File: src/rtl/fpu_seq_pkg.sv
// Shared definitions for the FPU issue sequencer: FSM encoding, FPU op codes
// and the per-operation latency lookup.
`timescale 1ns/1ps
package fpu_seq_pkg;

   // FSM encoding. The enum is the readable view for waveforms and checkers.
   // The localparams are the constants that the RTL compares against.
   typedef enum logic [1:0] {
      IDLE = 2'd0,
      BUSY = 2'd1,
      DONE = 2'd2
   } state_e;

   localparam logic [1:0] ST_IDLE = 2'd0;
   localparam logic [1:0] ST_BUSY = 2'd1;
   localparam logic [1:0] ST_DONE = 2'd2;

   // FPU operation codes. Bit 4 set marks the operation as an FPU operation.
   localparam logic [4:0] FADD   = 5'b10000;
   localparam logic [4:0] FSUB   = 5'b10001;
   localparam logic [4:0] FMUL   = 5'b10010;
   localparam logic [4:0] FDIV   = 5'b10011;
   localparam logic [4:0] FSQRT  = 5'b10100;
   localparam logic [4:0] FLE    = 5'b10101;
   localparam logic [4:0] FLT    = 5'b10110;
   localparam logic [4:0] FEQ    = 5'b10111;
   localparam logic [4:0] FSGNJ  = 5'b11000;
   localparam logic [4:0] FSGNJN = 5'b11001;
   localparam logic [4:0] FSGNJX = 5'b11010;
   localparam logic [4:0] FCVTSW = 5'b11100;
   localparam logic [4:0] FCVTWS = 5'b11101;

   // Latency in cycles for an op code. Compares, sign injection and any
   // unlisted FPU code fall through to the short misc latency.
   function automatic logic [3:0] lat_of(
      input logic [4:0] cont,
      input logic [3:0] add_l,
      input logic [3:0] mul_l,
      input logic [3:0] div_l,
      input logic [3:0] sqrt_l,
      input logic [3:0] cvt_l,
      input logic [3:0] misc_l
   );
      case (cont)
         FADD, FSUB:     lat_of = add_l;
         FMUL:           lat_of = mul_l;
         FDIV:           lat_of = div_l;
         FSQRT:          lat_of = sqrt_l;
         FCVTSW, FCVTWS: lat_of = cvt_l;
         default:        lat_of = misc_l;
      endcase
   endfunction

endpackage

File: src/rtl/fpu_lat_counter.sv
// 4-bit down counter that times one FPU operation. It loads the remaining
// cycle count at issue, decrements while the op is in flight, and flags zero.
`timescale 1ns/1ps
module fpu_lat_counter (
   input  logic       clk,
   input  logic       rst,
   input  logic       clr,
   input  logic       load,
   input  logic [3:0] load_val,
   input  logic       dec,
   output logic [3:0] cnt,
   output logic       zero
);

   // Priority order is clear, then load, then decrement. The count saturates at zero.
   always_ff @(posedge clk or posedge rst) begin
      if (rst) begin
         cnt <= 4'd0;
      end else if (clr) begin
         cnt <= 4'd0;
      end else if (load) begin
         cnt <= load_val;
      end else if (dec && (cnt != 4'd0)) begin
         cnt <= cnt - 4'd1;
      end
   end

   // Zero means the op retires at the next edge when the sequencer is busy.
   always_comb begin
      zero = (cnt == 4'd0);
   end

endmodule

File: src/rtl/fpu_sequencer.sv
// Multi-cycle issue controller for the FPU datapath. It holds one operation's
// operands and code stable at the FPU and times its latency. It captures the
// result and offers it to writeback. It stalls the pipeline while it is occupied.
//
// Handshakes:
//   request : an op transfers on a rising edge when req_valid & req_cont[4] &
//             req_ready & ~flush. req_ready is combinational and does not
//             depend on req_valid. Codes with bit 4 clear are not FPU ops and
//             are ignored entirely.
//   result  : res_valid/res_data/res_rd are held stable until writeback
//             consumes them on an edge with wb_ready=1. A new op may be
//             accepted on that same edge. flush kills both directions.
`timescale 1ns/1ps
module fpu_sequencer
   import fpu_seq_pkg::*;
#(
   parameter int unsigned ADD_LAT  = 3,
   parameter int unsigned MUL_LAT  = 2,
   parameter int unsigned DIV_LAT  = 10,
   parameter int unsigned SQRT_LAT = 7,
   parameter int unsigned CVT_LAT  = 2,
   parameter int unsigned MISC_LAT = 1
) (
   input  logic        clk,
   input  logic        rst,
   input  logic        req_valid,
   input  logic [4:0]  req_cont,
   input  logic [31:0] req_x1,
   input  logic [31:0] req_x2,
   input  logic [4:0]  req_rd,
   output logic        req_ready,
   output logic [31:0] fpu_x1,
   output logic [31:0] fpu_x2,
   output logic [4:0]  fpu_cont,
   input  logic [31:0] fpu_y,
   output logic        res_valid,
   output logic [31:0] res_data,
   output logic [4:0]  res_rd,
   input  logic        wb_ready,
   input  logic        flush,
   output logic        stall,
   output logic [1:0]  state_dbg
);

   localparam logic [3:0] ADD_L  = 4'(ADD_LAT);
   localparam logic [3:0] MUL_L  = 4'(MUL_LAT);
   localparam logic [3:0] DIV_L  = 4'(DIV_LAT);
   localparam logic [3:0] SQRT_L = 4'(SQRT_LAT);
   localparam logic [3:0] CVT_L  = 4'(CVT_LAT);
   localparam logic [3:0] MISC_L = 4'(MISC_LAT);

   logic [1:0]  state;
   logic [1:0]  state_nx;
   logic [31:0] x1_q;
   logic [31:0] x2_q;
   logic [4:0]  cont_q;
   logic [4:0]  rd_q;
   logic [31:0] res_data_q;

   logic        is_fpu;
   logic        accept;
   logic        retire;
   logic [3:0]  cnt;
   logic        cnt_zero;
   logic [3:0]  load_val;

   // Handshake terms, stall and the next-count value at issue.
   always_comb begin
      is_fpu    = req_cont[4];
      req_ready = (state == ST_IDLE) || ((state == ST_DONE) && wb_ready);
      accept    = req_valid && is_fpu && req_ready && !flush;
      retire    = (state == ST_BUSY) && cnt_zero;
      stall     = (state == ST_BUSY) ||
                  ((state == ST_DONE) && !wb_ready) ||
                  (req_valid && is_fpu && !req_ready);
      load_val  = lat_of(req_cont, ADD_L, MUL_L, DIV_L, SQRT_L, CVT_L, MISC_L) - 4'd1;
   end

   // Next state. flush overrides everything. DONE can reload directly to BUSY.
   always_comb begin
      state_nx = state;
      if (flush) begin
         state_nx = ST_IDLE;
      end else begin
         case (state)
            ST_IDLE: if (accept) state_nx = ST_BUSY;
            ST_BUSY: if (cnt_zero) state_nx = ST_DONE;
            ST_DONE: begin
               if (accept) begin
                  state_nx = ST_BUSY;
               end else if (wb_ready) begin
                  state_nx = ST_IDLE;
               end
            end
            default: state_nx = ST_IDLE;
         endcase
      end
   end

   // State, operand/tag latches and the captured result.
   always_ff @(posedge clk or posedge rst) begin
      if (rst) begin
         state      <= ST_IDLE;
         x1_q       <= 32'd0;
         x2_q       <= 32'd0;
         cont_q     <= 5'd0;
         rd_q       <= 5'd0;
         res_data_q <= 32'd0;
      end else begin
         state <= state_nx;
         if (accept) begin
            x1_q   <= req_x1;
            x2_q   <= req_x2;
            cont_q <= req_cont;
            rd_q   <= req_rd;
         end else if (state_nx == ST_IDLE) begin
            // An idle FPU sees a null op code.
            cont_q <= 5'd0;
         end
         if (retire && !flush) begin
            res_data_q <= fpu_y;
         end
      end
   end

   fpu_lat_counter u_cnt (
      .clk      (clk),
      .rst      (rst),
      .clr      (flush),
      .load     (accept),
      .load_val (load_val),
      .dec      (state == ST_BUSY),
      .cnt      (cnt),
      .zero     (cnt_zero)
   );

   // Output mapping. res_valid is a pure function of the state register.
   always_comb begin
      fpu_x1    = x1_q;
      fpu_x2    = x2_q;
      fpu_cont  = cont_q;
      res_rd    = rd_q;
      res_data  = res_data_q;
      res_valid = (state == ST_DONE);
      state_dbg = state;
   end

endmodule

File: config.mk
export PLATFORM = ihp-sg13g2
export DESIGN_NAME = fpu_sequencer
export DESIGN_NICKNAME = d
export VERILOG_FILES = /design/src/rtl/fpu_seq_pkg.sv /design/src/rtl/fpu_lat_counter.sv /design/src/rtl/fpu_sequencer.sv
export SDC_FILE = /design/constraint.sdc
export NUM_CORES = 1
export LEC_CHECK = 0
export BUFFER_PORTS_ARGS = -buffer_cell sg13g2_buf_2
export CORE_AREA = 18 18 175 131
export DETAILED_ROUTE_END_ITERATION = 12
export DIE_AREA = 0 0 193 149
export GPL_ROUTABILITY_DRIVEN = 0
export HOLD_SLACK_MARGIN = 0.1
export MAX_ROUTING_LAYER = Metal4
export PLACE_DENSITY = 0.87
export SYNTH_ARGS = -nofsm -noshare
export SYNTH_HDL_FRONTEND = slang
export SYNTH_SLANG_ARGS = --single-unit
File: constraint.sdc
create_clock -name clk -period 3.8 [get_ports clk]
set_input_delay 1.14 -clock clk [delete_from_list [all_inputs] [get_ports clk]]
set_output_delay 1.14 -clock clk [all_outputs]
set_load 0.03 [all_outputs]
* Word level (Yosys, flattened, before mapping)
Cells that the tools add are included.
** Word-level totals
- Register bits :: 112
- Bits in latches :: 0
- Memory bits (writable) :: 0
- Memory bits (read-only) :: 0
- Output and inout port bits :: 111
- Memories :: 0
** Cells by class
- $add $sub $neg :: 2
- Multiply operators :: 0
- Divide/modulo/power cells :: 0
- Order comparisons :: 0
- Equal/unequal tests :: 9
- Shift operators :: 0
- Multiplexer cells :: 12
- Bitwise logic cells :: 0
- Reduce and logical (&&, ||, !) cells :: 23
** Operators with widths (count)
- $eq A5 B5 Y1 const B :: 7
- $pmux W4 S4 :: 1
- $mux W4 :: 3
- $mux W2 :: 5
- $mux W5 :: 2
- $logic_and A1 B1 Y1 :: 9
- $sub A4 B1 Y4 const B :: 2
- $pmux W2 S3 :: 1
- $logic_not A2 Y1 :: 2
- $logic_not A4 Y1 :: 1
- $reduce_bool A4 Y1 :: 1
- $logic_not A1 Y1 :: 3
- $logic_or A1 B1 Y1 :: 3
- $reduce_bool A3 Y1 :: 1
- $reduce_or A3 Y1 :: 1
- $eq A2 B1 Y1 const B :: 1
- $eq A2 B2 Y1 const B :: 1
- $reduce_bool A2 Y1 :: 1
- $reduce_or A2 Y1 :: 1

* Logic depth before layout (Yosys ltp)
Gate-level depths: netlist of the first run.
- Depth in word-level cells :: 11
- Gate-level depth with buffers :: 5
- Gate-level depth less buffers :: 4

* Cells and area by module
Synthesis of the first run repeated with hierarchy kept, for this count alone.
** Second synthesis, totals
- Cell total of the unflattened synthesis :: 296
- Area, all modules :: 8270.0 um^2
** Modules (own cells, without submodules)
- fpu_sequencer :: times used 1, cells each 267, area each 7829.1 um^2, sequential area each 5290.8 um^2
- fpu_lat_counter :: times used 1, cells each 29, area each 440.9 um^2, sequential area each 196.0 um^2

* Worst setup path after synthesis of the first run
No wires, ideal clock.
- Path kind :: input to output
- From :: in wb_ready
- To :: out stall
- Arrival :: 1.675 ns
- Path slack :: 0.985 ns
- Cell stages on the path :: 3
- Path through :: nor2b_1 nor2_1 nor2b_1
** Between the ends
- Cells in the longest elaborated chain, start to end :: 5
- Elaborated cells between the ends (all ways) :: 8
- Those cells by class :: 8 x reduce/logical
** RTL lines
- start: declaration :: RTL line fpu_sequencer.sv:39 : input logic wb_ready,
- $logic_and A1 B1 Y1 :: RTL line fpu_sequencer.sv:70 : req_ready = (state == ST_IDLE) || ((state == ST_DONE) && wb_ready);
- $logic_or A1 B1 Y1 :: RTL line fpu_sequencer.sv:70
- net req_ready :: RTL line fpu_sequencer.sv:31 : output logic req_ready,
- $logic_not A1 Y1 :: RTL line fpu_sequencer.sv:75 : (req_valid && is_fpu && !req_ready);
- $logic_and A1 B1 Y1 :: RTL line fpu_sequencer.sv:75
- $logic_or A1 B1 Y1 :: RTL line fpu_sequencer.sv:74 : ((state == ST_DONE) && !wb_ready) ||
- end: declaration :: RTL line fpu_sequencer.sv:41 : output logic stall,
The timed path passes the listed nets, and every way through them passes these cells.

* Worst setup path after layout of the first run
- From :: in req_cont[4]
- To :: out stall
** Between the ends
- Cells in the longest elaborated chain, start to end :: 3
** RTL lines
- start: declaration :: RTL line fpu_sequencer.sv:27 : input logic [4:0] req_cont,
- $logic_and A1 B1 Y1 (2 in a row) :: RTL line fpu_sequencer.sv:75
- $logic_or A1 B1 Y1 :: RTL line fpu_sequencer.sv:74
No other way between the ends.

==> results.yml, run 1 <==
outcome:
  status: "finished, violations left"
  violations: "max-fanout violations"
setup_path:
  required_ps: 2660
  r2r_start: "state_dbg[1]$_DFF_PP0_"
  cp_common_cell: "buf_2"
  arrival_ps: 1670
  critPathMaxFanout: 3
  crit_type: "in -> out"
  worstPathCellList: "buf_2, nand2_1, nand3_1, nor2b_1, buf_2"
  rrSetupSlack_ps: 2100
  cp_slowest_stage_delay_ps: 130
  worstRegToRegCells: 6
  end_kind: "output pin"
  startpoint: "req_cont[4]"
  r2r_end: "res_rd[4]$_DFFE_PP0P_"
  startpoint_type: "primary input"
  cp_slowest_cell: "buf_2"
final_layout:
  fin_cells: 545
  layout.nets: 658
  area_growth_pct: 34.2
  fin_util_pct: 63.7
  diodes: 0
  layout-drive-gt1-share_pct: 44.8
timing:
  whs_ps: 310
  max-slew-margin-rel_pct: 82.4
  setup_tns_ps: 0
  rsz0062_at_grt: "no"
  fin_skew_ps: 8.91
  max_freq_mhz: 356
  hold_viol: 0
  fanout_violations: 1
  worstMarginPinSlew_ps: 441
  setup_viol: 0
  slew_viol_final: 0
  fin_crit_sh_pct: 74.0
  final.min_clock_period_ps: 2810
pwr:
  total_power_mw: 3.66
  p_switching_uw: 807
  peakVddDrop_mv: 2.69
  p_int_mw: 2.86
  comb_power_share_pct: 19.2
  swShare_pct: 22.0
  pwr-share-seq_pct: 55.1
  power.clock.fraction_pct: 25.8
  power_density_nw_per_um2: 335
  leakagePower_nw: 484
clock_network:
  cts_root_buf: "buf_8"
  cts_hold_buffers: 0
  cts.path.max_buffers: 2
  clock_sinks: 112
  cts.clk_slew.worst_paths_ps: 30
  postCtsSetupBuffers: 0
  cts.htree.levels: 4
  clock_latency_ps: 300
  cts_tree: "done"
  cts_resized: 0
  cts_made_buffers: 17
route:
  dr.pass1.iters: 4
  viasPerCell: 5.72
  ant_nets: 0
  num_vias: 3115
  drt_wl_total_um: 17800
  wl_per_cell_um: 32.6
  first_iter_violations: 170
  drc_errors: 0
worst_hold_path:
  hold_end: "fpu_cont[3]$_DFFE_PP0P_"
  hold_start: "fpu_cont[3]$_DFFE_PP0P_"
  min_path_type: "reg -> reg"
  worstHoldPathCells: 1
placed_design:
  hpwl_um: 14700
  place_inst: 528
  io_buffers: 221
global_route:
  grt_max_degree: 17
  grt-ovfl-total: 0
  grt_usage_pct: 11.3
  grt_pass1_vias: 3544
  grt_pass1_wl_um: 26200
  antenna_found_initial: 0
die:
  io_pins: 222
  nWellTaps: 0
  die_w_um: 193
  rows: 29
  core_um2: 17200
  die_y_um: 149
  die_area_um2: 28800
  start_util_pct: 47.5
synth:
  yosys.area_share.simple_pct: 4.26
  netlist_area_um2: 8140
  syn_nets: 395
  synth_seq_area_share_pct: 67.4
  synthMuxAreaShare_pct: 22.7
  synth_compound_area_share_pct: 2.38
  yosysWarnings: 1
  synth-xor-area-share_pct: 0
  synthCells: 284
  ys_seq_elements: 112
  synth_comb_area_leader: "multiplexers"
  synth_area_per_cell_um2: 28.7
  synthDistinctLibCells: 24
flow_run:
  cap_violations: 0
-- layout by cell type (no fill, tap or decap), types with 3 or more instances in the layout --
cell      Yosys  layout
nor2b_1       3       3
mux2_1      102     102
nand2b_1      4       4
buf_2         3     223
buf_16        0      16
a21oi_1       9       9
o21ai_1       4       4
nor3_1        4       4
or4_1         3       3
a21o_1        6       6
dfrbpq_1    112     112
nand3_1       3       3
inv_1         5       5
nor2_1        4       4
buf_1         1      34
-- state kept, by name (all words and copies together), names as in the netlist --
register / cells
fpu_x1: 32
fpu_x2: 32
res_data: 32
fpu_cont: 5
res_rd: 5
u_cnt.cnt: 4
state_dbg: 2
-- power groups by stage --
stage / Sequential [mW] / Combinational [mW] / Clock, mW
2_1_floorplan: 2.27 / 0.173 / 0
3_3_place_gp: 2.02 / 0.698 / 0
3_5_place_dp: 2.03 / 0.711 / 0
4_1_cts: 2.02 / 0.711 / 0.960
5_1_grt: 2.04 / 0.742 / 1.00
6_report: 2.02 / 0.702 / 0.944
-- kinds of logic after synthesis --
| group | after synthesis |
|---|---|
| buf+inv | 18 |
| flops | 112 |
| simple gates | 33 |
| compound gates | 19 |
| mux | 102 |
-- layout make-up --
cell class,count,area (um2)
fillers,787,6230
flip-flops and latches,112,5490
multi-input cells,154,2390
repair buffers,257,2270
clock buffers,17,749
inverters,5,27.2
-- how the worst max path moves through the flow --
stage / to / slack, ps
2_1_floorplan: fpu_cont[0]$_DFFE_PP0P_ / 530
3_3_place_gp: stall / 1080
3_5_place_dp: stall / 1000
4_1_cts: stall / 1000
5_1_grt: stall / 950
6_report: stall / 990
-- synth_stat cells --
cell type	instances	area (um2)
nor4_1	1	10.9
buf_8	8	189
a21oi_1	9	81.6
buf_1	1	7.26
or2_1	1	9.07
o21ai_1	4	36.3
nor4_2	2	43.5
inv_1	5	27.2
and2_1	2	18.1
buf_4	1	14.5
nor2_2	1	10.9
nand3b_1	2	25.4
nor3_1	4	36.3
nand2_1	2	14.5
nand2b_1	4	36.3
mux2_1	102	1850
or4_1	3	43.5
nor2b_1	3	27.2
a21o_1	6	76.2
nand3_1	3	27.2
dfrbpq_1	112	5490
nor2_1	4	29.0
buf_2	3	27.2
nand2b_2	1	14.5
-- layer usage --
layer | GRT usage, % | vias to the layer above | wire length, um
Metal1 | - | 1622 | -
Metal2 | 20.3 | 1452 | 9480
Metal5 | - | - | 0
Metal3 | 13.1 | 41 | 8000
Metal4 | 0.0942 | 0 | 297
-- per-stage QoR --
step                      instance area [um2]  setup WS [ps]
after global placement                  10200           1080
final                                   10900            989
after global routing                    10900            951
after detailed placement                10200           1000
after floorplan                          8140            530
after CTS                               10900            999
-- worst max-delay path: cells and delay by family --
family	cells	cell delay (ps)
buffers and inverters	2	200
AND/OR/NAND/NOR	3	330
Note: power is estimated with default switching activity, not from simulation.
==> run 2: changes to the inputs <==
==> constraint.sdc (replaced) <==
create_clock -name clk -period 2.7 [get_ports clk]
set_input_delay 0.81 -clock clk [delete_from_list [all_inputs] [get_ports clk]]
set_output_delay 0.81 -clock clk [all_outputs]
set_load 0.03 [all_outputs]
==> results.yml, run 2 (synthesis results as in run 1) <==
setup_path:
  critPathMaxFanout: 4
  startpoint_type: "primary input"
  worstPathCellList: "buf_2, nor2b_1, nor2_1, nor2b_1, buf_2"
  cp_slowest_cell: "nor2b_1"
  crit_buf_inv: 2
  required_ps: 1890
  crit_family: "simple AND/OR/NAND/NOR gates"
  cp_slowest_stage_delay_ps: 170
  end_kind: "output pin"
  arrival_ps: 1320
  crit_type: "in -> out"
final_layout:
  layout-drive-gt1-share_pct: 45.3
  final_common_cell: "buf_2"
  layout.nets: 660
  mostFrequentLayoutCells: "225 x buf_2, 112 x dfrbpq_1, 102 x mux2_1"
  fin_util_pct: 63.8
  fin_cells: 547
  diodes: 0
  num-fill-cells: 793
  area_growth_pct: 34.5
route:
  drc_errors: 0
  first_iter_violations: 135
  viasPerCell: 5.63
  drt_wl_total_um: 18300
  wl_per_cell_um: 33.4
  dr.pass1.iters: 4
  ant_nets: 0
  num_vias: 3078
timing:
  worstMarginPinSlew_ps: 241
  layout_setup_ws_ps: 573
  max-slew-margin-rel_pct: 90.4
  fanout_violations: 1
  setup_viol: 0
  fin_crit_sh_pct: 78.8
  hold_viol: 0
  fin_skew_ps: 3.39
  rsz0062_at_grt: "no"
  max_freq_mhz: 470
  final.min_clock_period_ps: 2130
  slew_viol_final: 0
  setup_tns_ps: 0
  whs_ps: 311
die:
  die_w_um: 193
  rows: 29
  core_um2: 17200
  die_area_um2: 28800
  nWellTaps: 0
  die_y_um: 149
  io_pins: 222
  start_util_pct: 47.5
outcome:
  violations: "max-fanout violations"
  status: "finished, violations left"
placed_design:
  post-place-ws_ps: 576
  io_buffers: 221
  hpwl_um: 15400
  place_inst: 530
global_route:
  antenna_found_initial: 0
  grt_pass1_vias: 3563
  grt_max_degree: 17
  grt-ovfl-total: 0
  grt_pass1_wl_um: 26400
  grt_usage_pct: 11.6
worst_hold_path:
  min_path_type: "reg -> reg"
flow_run:
  cap_violations: 0
pwr:
  swShare_pct: 22.1
  comb_power_share_pct: 19.3
  p_int_mw: 4.02
  power_density_nw_per_um2: 471
  peakVddDrop_mv: 10.1
  pwr-share-seq_pct: 55.1
  power.clock.fraction_pct: 25.6
  leakagePower_nw: 482
  p_switching_mw: 1.14
clock_network:
  cts_made_buffers: 17
  cts_tree: "done"
  clock_sinks: 112
  clock_latency_ps: 290
  cts.htree.levels: 4
  cts_root_buf: "buf_8"
  cts.path.max_buffers: 2
  postCtsSetupBuffers: 0
  cts_resized: 0
  cts.clk_slew.worst_paths_ps: 30
  cts_hold_buffers: 0
## run 2: cell types whose count changed in the layout (fill, tap and decap cells not counted), sizes merged
cell,delta
buf,+2
## run 2: metrics by stage
step	cell area (um2)	power (mW)
after CTS	11000	5.20
after floorplan	8140	3.42
after detailed placement	10200	3.87
final	11000	5.16
after global placement	10200	3.83
after global routing	11000	5.33
## run 2: final cells by class
class / count / area (um2) / share of cell area [%]
Sequential cell: 112 / 5490 / 50.1
Multi-Input combinational cell: 154 / 2390 / 21.8
Timing Repair Buffer: 259 / 2300 / 21.0
Clock buffer: 17 / 749 / 6.84
Inverter: 5 / 29.0 / 0.265
## run 2: worst paths after layout
| check | cells past startpoint | start | slack [ps] | to |
|---|---|---|---|---|
| max in group asynchronous | 5 | rst | 1280 | fpu_x1[1]$_DFFE_PP0P_ |
| hold / removal | 1 | fpu_cont[2]$_DFFE_PP0P_ | 310 | fpu_cont[2]$_DFFE_PP0P_ |
| setup reg to reg | 6 | u_cnt.cnt[0]$_DFFE_PP0P_ | 1230 | res_data[21]$_DFFE_PP0P_ |
| min in group asynchronous | 3 | rst | 960 | res_data[4]$_DFFE_PP0P_ |
| hold reg to reg | 1 | fpu_cont[2]$_DFFE_PP0P_ | 310 | fpu_cont[2]$_DFFE_PP0P_ |
| setup / recovery | 5 | wb_ready | 570 | stall |
## run 2: power groups by stage
stage | Combinational (mW) | Sequential [mW] | Clock, mW
after detailed placement | 1.00 | 2.86 | 0
after CTS | 1.01 | 2.85 | 1.34
final | 0.997 | 2.84 | 1.32
after floorplan | 0.243 | 3.18 | 0
after global routing | 1.05 | 2.87 | 1.41
after global placement | 0.986 | 2.85 | 0
## run 2: routing by layer
metal   up-vias  part of all wire, %  global-route usage [%]  wire length (um)
Metal4        0                 0.12                       0                22
Metal2     1441                   51                    19.0              9270
Metal1     1629                    -                       -                 -
Metal3        8                   49                    14.8              8990
Metal5        -                    0                       -                 0
==> run 3: changes to the inputs <==
--- a/config.mk
+++ b/config.mk
@@ -6,13 +6,13 @@
 export NUM_CORES = 1
 export LEC_CHECK = 0
 export BUFFER_PORTS_ARGS = -buffer_cell sg13g2_buf_2
-export CORE_AREA = 18 18 175 131
+export CORE_AREA = 18 18 184 138
 export DETAILED_ROUTE_END_ITERATION = 12
-export DIE_AREA = 0 0 193 149
+export DIE_AREA = 0 0 202 156
 export GPL_ROUTABILITY_DRIVEN = 0
 export HOLD_SLACK_MARGIN = 0.1
 export MAX_ROUTING_LAYER = Metal4
-export PLACE_DENSITY = 0.87
+export PLACE_DENSITY = 0.82
 export SYNTH_ARGS = -nofsm -noshare
 export SYNTH_HDL_FRONTEND = slang
 export SYNTH_SLANG_ARGS = --single-unit
==> constraint.sdc (replaced) <==
create_clock -name clk -period 1.8 [get_ports clk]
set_input_delay 0.54 -clock clk [delete_from_list [all_inputs] [get_ports clk]]
set_output_delay 0.54 -clock clk [all_outputs]
set_load 0.03 [all_outputs]
==> results.yml, run 3 (synthesis results as in run 1) <==
setup_path:
  cp_slowest_stage_delay_ps: 250
  arrival_ps: 1080
  r2r_start: "state_dbg[1]$_DFF_PP0_"
  startpoint_type: "flop"
  cp_common_cell: "nor2b_1"
  rrSetupSlack_ps: 450
  worstPathCellList: "nor2b_1, nor2_1, nor2b_1, buf_2"
  worstRegToRegCells: 5
  required_ps: 1260
  critPathMaxFanout: 5
  cp_slowest_cell: "dfrbpq_1"
  r2r_end: "fpu_x1[20]$_DFFE_PP0P_"
  crit_type: "reg -> out"
  end_kind: "output pin"
timing:
  hold_viol: 0
  whs_ps: 310
  setup_tns_ps: 0
  final.min_clock_period_ps: 1620
  max_freq_mhz: 616
  worstMarginPinSlew_ps: 225
  max-slew-margin-rel_pct: 91.0
  fin_crit_sh_pct: 90.2
  slew_viol_final: 0
  fanout_violations: 1
  fin_skew_ps: 7.78
  setup_viol: 0
  layout_setup_ws_ps: 177
  rsz0062_at_grt: "no"
final_layout:
  final_common_cell: "buf_2"
  layout-drive-gt1-share_pct: 46.0
  layout.nets: 663
  diodes: 0
  mostFrequentLayoutCells: "226 x buf_2, 112 x dfrbpq_1, 102 x mux2_1"
  area_growth_pct: 35.5
clock_network:
  cts_tree: "done"
  cts.clk_slew.worst_paths_ps: 30
  cts_hold_buffers: 0
  cts_made_buffers: 17
  clock_latency_ps: 300
  clock_sinks: 112
  cts.htree.levels: 4
  cts_resized: 0
  cts_root_buf: "buf_8"
  cts.path.max_buffers: 2
  postCtsSetupBuffers: 0
die:
  die_w_um: 202
  die_area_um2: 31500
  rows: 31
  start_util_pct: 42.0
  die_y_um: 156
  core_um2: 19400
  nWellTaps: 0
  io_pins: 222
global_route:
  grt_pass1_wl_um: 27500
  grt_pass1_vias: 3583
  grt-ovfl-total: 0
  grt_usage_pct: 11.0
  antenna_found_initial: 0
  grt_max_degree: 17
placed_design:
  post-place-ws_ps: 110
  io_buffers: 221
  hpwl_um: 15400
route:
  drt_wl_total_um: 18700
  drc_errors: 0
  wl_per_cell_um: 33.9
  ant_nets: 0
  dr.pass1.iters: 4
  first_iter_violations: 70
  num_vias: 3158
  viasPerCell: 5.74
pwr:
  power_density_nw_per_um2: 703
  leakagePower_nw: 620
  peakVddDrop_mv: 9.30
worst_hold_path:
  hold_end: "fpu_cont[4]$_DFFE_PP0P_"
  min_path_type: "reg -> reg"
  worstHoldPathCells: 1
  hold_start: "fpu_cont[4]$_DFFE_PP0P_"
flow_run:
  cap_violations: 0
outcome:
  violations: "max-fanout violations"
  status: "finished, violations left"
-- run 3: cell types whose count changed in the layout (fill, tap and decap cells not counted), sizes merged --
cell,previous run,this run
buf,276,279
-- run 3: worst max path at each step --
stage,end,from,slack [ps],cells after the start
3_5_place_dp,fpu_x1[20]$_DFFE_PP0P_,req_cont[4],110,6
2_1_floorplan,fpu_cont[0]$_DFFE_PP0P_,rst,70,1
4_1_cts,stall,state_dbg[1]$_DFF_PP0_,170,4
6_report,stall,state_dbg[1]$_DFF_PP0_,180,4
3_3_place_gp,fpu_x1[1]$_DFFE_PP0P_,req_cont[4],190,6
5_1_grt,stall,state_dbg[1]$_DFF_PP0_,90,4
-- run 3: metrics by stage --
stage / cell area (um2) / power [mW] / utilization (%) / cells
after floorplan: 8140 / 5.13 / - / 284
after global placement: 10300 / 5.76 / 53.0 / 533
after detailed placement: 10300 / 5.80 / 53.0 / 533
after global routing: 11000 / 8.01 / 56.8 / 550
final: 11000 / 7.76 / 56.8 / 550
after CTS: 11000 / 7.82 / 56.8 / 550
-- run 3: power breakdown --
part | switching [mW] | internal (mW)
combinational | 0.862 | 0.640
sequential | 0.190 | 4.07
clock | 0.668 | 1.33
total | 1.72 | 6.04
-- run 3: cell type report --
cell class | count | area (um2)
Timing Repair Buffer | 262 | 2380
Fill cell | 964 | 8370
Multi-Input combinational cell | 154 | 2390
Inverter | 5 | 29.0
Sequential cell | 112 | 5490
Clock buffer | 17 | 749
-- run 3: per-layer routing --
| metal | track usage (%) | vias up | routed length (um) |
|---|---|---|---|
| Metal1 | - | 1634 | - |
| Metal2 | 18.2 | 1506 | 9520 |
| Metal3 | 13.7 | 18 | 9060 |
| Metal4 | 0 | 0 | 74 |
| Metal5 | - | - | 0 |
-- run 3: worst max-delay path, delay by kind of cell, from the launching register on --
| family | cells | cell delay (ps) |
|---|---|---|
| AND/OR/NAND/NOR | 3 | 410 |
| flip-flops | 1 | 250 |
| buffers and inverters | 1 | 130 |
